--- src/rtl/rr_mux_arbiter.sv ---
// Round-robin arbiter for four packet requesters feeding one shared 4:1 select datapath.
// The granted requester's beats go out through a registered valid/ready output stage.
module rr_mux_arbiter #(
  parameter int unsigned WIDTH     = 8,
  parameter int unsigned MAX_BEATS = 16
) (
  input  logic             clk,
  input  logic             rst,
  input  logic [3:0]       req,
  input  logic [3:0]       last,
  input  logic [WIDTH-1:0] din0,
  input  logic [WIDTH-1:0] din1,
  input  logic [WIDTH-1:0] din2,
  input  logic [WIDTH-1:0] din3,
  output logic [3:0]       ack,
  output logic [3:0]       gnt,
  output logic [1:0]       sel,
  output logic             busy,
  output logic             out_valid,
  output logic [WIDTH-1:0] out_data,
  output logic             out_last,
  input  logic             out_ready
);

  localparam int unsigned CntW = $clog2(MAX_BEATS + 1);
  localparam logic [CntW-1:0] CntMax = CntW'(MAX_BEATS - 1);

  localparam logic StIdle  = 1'b0;
  localparam logic StGrant = 1'b1;

  logic             state_q, state_d;
  logic [1:0]       ptr_q, ptr_d;
  logic [1:0]       sel_q, sel_d;
  logic [3:0]       gnt_q, gnt_d;
  logic [CntW-1:0]  cnt_q, cnt_d;
  logic             out_valid_q, out_valid_d;
  logic [WIDTH-1:0] out_data_q, out_data_d;
  logic             out_last_q, out_last_d;

  logic [1:0]       pick;
  logic [1:0]       idx;
  logic             found;
  logic [WIDTH-1:0] din_s;
  logic             space;
  logic             take;
  logic             beat_last;

  // First requesting index at or after ptr, wrapping modulo 4.
  always_comb begin
    pick  = ptr_q;
    idx   = '0;
    found = 1'b0;
    for (int i = 0; i < 4; i++) begin
      idx = ptr_q + 2'(i);
      if (!found && req[idx]) begin
        pick  = idx;
        found = 1'b1;
      end
    end
  end

  always_comb begin
    unique case (sel_q)
      2'd0: din_s = din0;
      2'd1: din_s = din1;
      2'd2: din_s = din2;
      2'd3: din_s = din3;
    endcase
  end

  assign space     = ~out_valid_q | out_ready;
  assign take      = (state_q == StGrant) & req[sel_q] & space & ~rst;
  assign beat_last = last[sel_q] | (cnt_q == CntMax);

  always_comb begin
    state_d     = state_q;
    ptr_d       = ptr_q;
    sel_d       = sel_q;
    gnt_d       = gnt_q;
    cnt_d       = cnt_q;
    out_valid_d = out_valid_q;
    out_data_d  = out_data_q;
    out_last_d  = out_last_q;

    case (state_q)
      StIdle: begin
        if (|req) begin
          state_d = StGrant;
          gnt_d   = 4'b0001 << pick;
          sel_d   = pick;
          cnt_d   = '0;
        end
      end
      StGrant: begin
        if (take) begin
          if (beat_last) begin
            state_d = StIdle;
            gnt_d   = '0;
            ptr_d   = sel_q + 2'd1;
            cnt_d   = '0;
          end else begin
            cnt_d = cnt_q + CntW'(1);
          end
        end
      end
      default: state_d = StIdle;
    endcase

    if (take) begin
      out_valid_d = 1'b1;
      out_data_d  = din_s;
      out_last_d  = beat_last;
    end else if (out_valid_q && out_ready) begin
      out_valid_d = 1'b0;
    end
  end

  always_ff @(posedge clk) begin
    if (rst) begin
      state_q     <= StIdle;
      ptr_q       <= '0;
      sel_q       <= '0;
      gnt_q       <= '0;
      cnt_q       <= '0;
      out_valid_q <= 1'b0;
      out_data_q  <= '0;
      out_last_q  <= 1'b0;
    end else begin
      state_q     <= state_d;
      ptr_q       <= ptr_d;
      sel_q       <= sel_d;
      gnt_q       <= gnt_d;
      cnt_q       <= cnt_d;
      out_valid_q <= out_valid_d;
      out_data_q  <= out_data_d;
      out_last_q  <= out_last_d;
    end
  end

  assign ack       = take ? (4'b0001 << sel_q) : 4'b0000;
  assign gnt       = gnt_q;
  assign sel       = sel_q;
  assign busy      = (state_q == StGrant);
  assign out_valid = out_valid_q;
  assign out_data  = out_data_q;
  assign out_last  = out_last_q;

endmodule

--- config.mk ---
export PLATFORM = ihp-sg13g2
export DESIGN_NAME = rr_mux_arbiter
export DESIGN_NICKNAME = d
export VERILOG_FILES = /design/src/rtl/rr_mux_arbiter.sv
export SDC_FILE = /design/constraint.sdc
export NUM_CORES = 1
export LEC_CHECK = 0
export BUFFER_PORTS_ARGS = -buffer_cell sg13g2_buf_2
export CORE_MARGIN = 30
export CORE_UTILIZATION = 40
export DETAILED_ROUTE_END_ITERATION = 10
export GPL_ROUTABILITY_DRIVEN = 0
export PLACE_DENSITY = 0.76
export SLEW_MARGIN = 30
export SYNTH_ARGS = -nofsm -noshare
export SYNTH_HDL_FRONTEND = slang
export SYNTH_SLANG_ARGS = --single-unit
--- constraint.sdc ---
create_clock -name clk -period 1.1 [get_ports clk]
set_input_delay 0.165 -clock clk [delete_from_list [all_inputs] [get_ports clk]]
set_output_delay 0.165 -clock clk [all_outputs]
set_load 0.05 [all_outputs]
==> results of run 1 <==
## worst paths after layout
check / from / end
max: sel[0] / ack[3]
min: rst / out_data[2]
max reg2reg: sel[0] / cnt_q[3]
min reg2reg: cnt_q[4] / cnt_q[4]
## area by class of cell
| class | instances | area [sq um] | area share [%] |
|---|---|---|---|
| timing repair buffer | 105 | 1040 | 26.3 |
| tie | 24 | 174 | 4.42 |
| inverter | 8 | 43.5 | 1.10 |
| multi-input combinational | 115 | 1410 | 35.8 |
| sequential | 24 | 1180 | 30.0 |
| clock buffer | 8 | 94.3 | 2.39 |
## placed cells by master, fill, tap and decap left out, drive strengths merged
master  instances
xor2            1
nand2b          4
nand3           3
tiehi          24
a21oi          16
mux2            1
and3            1
nor2b           4
a221oi          1
mux4           10
nor2            9
and2            3
inv             8
buf           113
nor4            4
and4            1
or2             4
nor3           10
a21o            8
dfrbpq         24
o21ai          10
nand2          25
## what timing repair did
| item | CTS | global route |
|---|---|---|
| pin swaps | 4 | 7 |
| setup buffers | 6 | 7 |
| setup endpoints to repair | 20 | 28 |
| gates resized for setup | 14 | 15 |
## per-layer routing
layer	global-route usage, %	part of all wire, %
Metal2	14.8	63
Metal3	6.47	34
Metal4	0	2.2
Metal5	0	0
## cells in the mapped netlist (all sizes together)
cell type and number:
a21o 8, a21oi 16, a221oi 1, and2 3, and3 1, and4 1
buf 9, dfrbpq 24, inv 8, mux2 1, mux4 10, nand2 25
nand2b 4, nand3 3, nor2 9, nor2b 4, nor3 10, nor4 4
o21ai 10, or2 4, tiehi 1, xor2 1
## state kept, by name, indices dropped and copies added (netlist names)
signal,count
out_data,8
cnt_q,5
gnt,4
ptr_q,2
sel,2
busy,1
out_last,1
out_valid,1
## cells by family after synthesis
logic type,after synthesis,synth area share [%]
buffers and inverters,17,5.23
other,1,0.272
and+or+nand+nor,68,21.7
muxes,11,14.9
AOI/OAI and AO/OA,35,13.4
DFF,24,44.0
xor gates and xnor gates,1,0.543
## power by group
group          total, mW  switching, mW  internal, mW
combinational      0.530          0.279         0.251
clock              0.398          0.199         0.198
sequential          1.27         0.0239          1.25
total               2.20          0.503          1.70
==> metrics.cfg, run 1 <==
[timing]
whs_ns=0.137
slew_violations=0
drv_fanout=0
skew_ns=0.00554
fin_crit_sh_pct=113
setup_violations=19
period_needed_ns=1.25
setup_tns_ns=-1.85
max_slew_margin_pct=88.2
clock.fmax_mhz=802
tightest_slew_ns=0.295
rsz0062_at_grt=yes
setup_slack_ns=-0.146
hold_viol=0

[worst_setup_path]
ff2ff_setup_slack_ns=-0.14
crit_buf_inv=2
crit_path_end_kind=output port
path_class=reg -> out
worstPathRequired_ns=0.94
cp.arrival_ns=1.08
critPathMaxFanout=5
worstRegToRegCells=10
path_cells=mux4_1 -> nand3_1 -> buf_4 -> nor3_2 -> buf_8
start_kind=flop
crit_slowest_cell=mux4_1
path_delay_family=buffers and inverters
slowest_delay_ns=0.21
cp.depth=5

[die]
fp-row-count=21
start_util_pct=41.5
die_h_microns=142
taps=0
coreArea_sq_um=6440
die-area_sq_um=20100
fp.dieW_microns=142
num_io_pins=64

[yosys]
syn-cell-area_sq_um=2670
syn_inst=157
ys_types=27
synth-seq-cells=24
yosysTopAreaCell=dfrbpq_1
syn_avg_cell_area_sq_um=17.0
seq_area_frac_synth_pct=44.0
synth_warnings=1
synthTopCellsByArea=dfrbpq_1, mux4_1, nand2_1
synth_top_area_share_pct=44.0

[cells_and_area]
final_area_sq_um=3940
drive_gt1_share_pct=35.6
num-fill-cells=357
stdcell_count=284
n_antenna_cell=0
post-route-util_pct=61.2
area_growth_pct=47.5
final_nets=326

[global_routing]
grt_overflow_total=0
grt_max_degree=9
track_usage_pct=5.07
grt_pass1_wl_microns=11100
grt_pass1_vias=1603
antenna_found_initial=0

[routing]
drt-pass1-iter-count=4
viasPerCell=5.35
wl_metal4_microns=162
antenna_left=0
drc_errors=0
wire_per_inst_microns=26.4
routed_wl_microns=7510
route.layer.metal2.wl_microns=4760
via_count=1519
drt_iter0_drc=103
metal3_length_microns=2590

[status]
status=complete, but fails checks
failed_checks=negative setup slack

[clock_tree]
h-tree-depth=2
clk_pin_slew_worst_paths_ns=0.05
clk_latency_ns=0.20
clockBufferDepth=2
numCtsBuffers=5
cts_sinks=24
cts-root-buf=buf_4
cts_tree=built
holdBufCountCts=0

[placed_design]
dpl_cell_area_sq_um=3620
post-place-ws_ns=-0.0353
dp_cells=264
io_buffers=63
dp_hpwl_microns=6240

[pwr]
power_density_nw_per_um2=559
ir_worst_vdd_uv=4840
totalPowerFinal_mw=2.20
leakage_nw=177

[hold_path]
hold_class=in -> reg
hold_depth=2

[job]
drv_cap=0

No activity file was read; power rests on OpenSTA's default activity.
==> run 2, diff against run 1 <==
- ABC_AREA: not set -> 1
- CTS_CLUSTER_SIZE: not set -> 5
- PLACE_DENSITY: 0.76 -> 0.72
- clock period: 1.1 -> 1.54 ns (I/O delays scaled with it)
==> metrics.cfg, run 2 <==
[clock_tree]
numCtsBuffers=5  ; unchanged
h-tree-depth=2  ; unchanged
cts-root-buf=buf_4  ; unchanged
clockBufferDepth=2  ; unchanged
cts_setup_buffers=0  ; was 6
clk_latency_ns=0.19  ; was 0.20 ns
cts_tree=built  ; unchanged
cts_sinks=24  ; unchanged
clk_pin_slew_worst_paths_ns=0.04  ; was 0.05 ns

[cells_and_area]
final_nets=351  ; was 326
mostFrequentLayoutCell=buf_2  ; unchanged
num-fill-cells=463  ; was 357
largest_reg_flops=8  ; unchanged
layout_common_cells=buf_2, nand2_1, a21oi_1  ; was buf_2, buf_1, nand2_1
n_antenna_cell=0  ; unchanged
area_growth_pct=26.5  ; was 47.5%
drive_gt1_share_pct=29.7  ; was 35.6%
post-route-util_pct=51.9  ; was 61.2%

[worst_setup_path]
cp.arrival_ns=1.17  ; was 1.08 ns
slowest_delay_ns=0.24  ; was 0.21 ns
critPathMaxFanout=7  ; was 5
path_cells=inv_2 -> nor2_2 -> nand2_1 -> nand4_1 -> nand2_2 -> buf_1 -> nor2_1 -> buf_2  ; was mux4_1 -> nand3_1 -> buf_4 -> nor3_2 -> buf_8
start_kind=flop  ; unchanged
path_class=reg -> out  ; unchanged
worstPathRequired_ns=1.31  ; was 0.94 ns
path_delay_family=simple AND/OR/NAND/NOR gates  ; was buffers and inverters
crit_slowest_cell=dfrbpq_2  ; was mux4_1
crit_buf_inv=3  ; was 2
crit_path_end_kind=output port  ; unchanged

[yosys]
synthTopCellsByArea=dfrbpq_1, nand2_1, a21oi_1  ; was dfrbpq_1, mux4_1, nand2_1
seq_area_frac_synth_pct=41.0  ; was 44.0%
synth-seq-cells=24  ; unchanged
syn_avg_cell_area_sq_um=13.4  ; was 17.0 sq um
synth_warnings=1  ; unchanged
ys_types=26  ; was 27
synthTopCellsByCount=nand2_1, a21oi_1, nor2_1  ; was nand2_1, dfrbpq_1, a21oi_1
synth_top_area_share_pct=41.0  ; was 44.0%
yosysTopAreaCell=dfrbpq_1  ; unchanged
synth_most_common_cell=nand2_1  ; unchanged
synth_flop_cell=dfrbpq_1  ; unchanged
syn-cell-area_sq_um=2860  ; was 2670 sq um
syn_inst=214  ; was 157

[routing]
antenna_left=0  ; unchanged
routed_wl_microns=7180  ; was 7510 microns
wl_metal4_microns=201  ; was 162 microns
drt_iter0_drc=63  ; was 103
viasPerCell=5.16  ; was 5.35
drc_errors=0  ; unchanged
drt-pass1-iter-count=4  ; unchanged
wire_per_inst_microns=23.5  ; was 26.4 microns
via_count=1580  ; was 1519
metal3_length_microns=2730  ; was 2590 microns
route.layer.metal2.wl_microns=4250  ; was 4760 microns

[status]
status=finished clean  ; was complete, but fails checks

[timing]
max_slew_margin_pct=92.7  ; was 88.2%
tightest_slew_ns=0.183  ; was 0.295 ns
hold_viol=0  ; unchanged
skew_ns=0.00151  ; was 0.00554 ns
clock.fmax_mhz=712
slew_violations=0  ; unchanged
fin_crit_sh_pct=91.2
drv_fanout=0  ; unchanged
period_needed_ns=1.40
setup_tns_ns=0  ; was -1.85 ns
setup_violations=0  ; was 19
rsz0062_at_grt=no  ; was yes

[die]
die_h_microns=145  ; was 142 microns
fp.dieW_microns=145  ; was 142 microns
start_util_pct=41.0  ; was 41.5%
taps=0  ; unchanged
coreArea_sq_um=6990  ; was 6440 sq um
die-area_sq_um=20900  ; was 20100 sq um
fp-row-count=22  ; was 21
num_io_pins=64  ; unchanged

[job]
drv_cap=0  ; unchanged

[pwr]
ir_worst_vdd_uv=3770  ; was 4840 uV
leakage_nw=217  ; was 177 nW
power_density_nw_per_um2=463  ; was 559 nW/um^2

[global_routing]
antenna_found_initial=0  ; unchanged
grt_max_degree=9  ; unchanged
grt_pass1_wl_microns=11000  ; was 11100 microns
track_usage_pct=4.68  ; was 5.07%
grt_pass1_vias=1638  ; was 1603
grt_overflow_total=0  ; unchanged

[placed_design]
io_buffers=63  ; unchanged
dp_hpwl_microns=6320  ; was 6240 microns

[hold_path]
hold_class=in -> reg  ; unchanged

## run 2: cell count changes in the layout (fill, tap and decap cells not counted), moves of 9 or more
cell     previous run  this run
a21oi_1            15        26
a22oi_1             0        18
buf_1              29         8
mux4_1             10         0
nand2_1            25        46
nand3_1             3        12
nor2_1              8        23
## run 2: routing by layer
layer	part of all wire (%)	track usage, %
Metal5	0	0
Metal3	38	6.57
Metal2	59	12.9
Metal4	2.8	0
## run 2: repair_timing
item / CTS / global route
resized for setup: 0 / 5
endpoints found under the setup margin: 0 / 2
hold buffers: 0 / 0
## run 2: cell type report
class                   instances  area [sq um]  area share, %
repair buffers                 72           639           17.6
multi-input cells             161          1420           39.3
inverters                      20           134           3.71
clock buffers                   5          72.6           2.00
flip-flops and latches         24          1180           32.5
tie cells                      24           174           4.81
## run 2: worst paths after layout
path | slack, ns | end | start | cells past startpoint
worst max-delay path | 0.14 | ack[0] | sel[0] | 8
worst min-delay path | 0.23 | out_data[6] | rst | 2
worst max register to register | 0.16 | gnt[2] | ptr_q[0] | 11
worst min register to register | 0.28 | cnt_q[4] | cnt_q[4] | 2
## run 2: logic make-up after synthesis
| group | share of synthesized area [%] |
|---|---|
| xor gates and xnor gates | 2.03 |
| AOI/OAI and AO/OA | 16.6 |
| DFF | 41.0 |
| and+or+nand+nor | 30.7 |
| other | 0.253 |
| buffers and inverters | 9.38 |
## run 2: metrics by stage
stage | worst slack, ns | area, sq um | power (mW) | hold WS [ns] | cells
floorplan | 0.106 | 3030 | 1.31 | 0.254 | 237
global placement | 0.229 | 3540 | 1.43 | 0.267 | 301
detailed placement | 0.167 | 3540 | 1.44 | 0.270 | 301
CTS | 0.0298 | 3610 | 1.68 | 0.228 | 306
global route | 0.0153 | 3620 | 1.76 | 0.234 | 306
finish | 0.136 | 3620 | 1.68 | 0.235 | 306
## run 2: power by group
group / internal [mW] / switching [mW] / total (mW)
combinational: 0.161 / 0.317 / 0.479
sequential: 0.920 / 0.0332 / 0.953
clock: 0.120 / 0.127 / 0.247
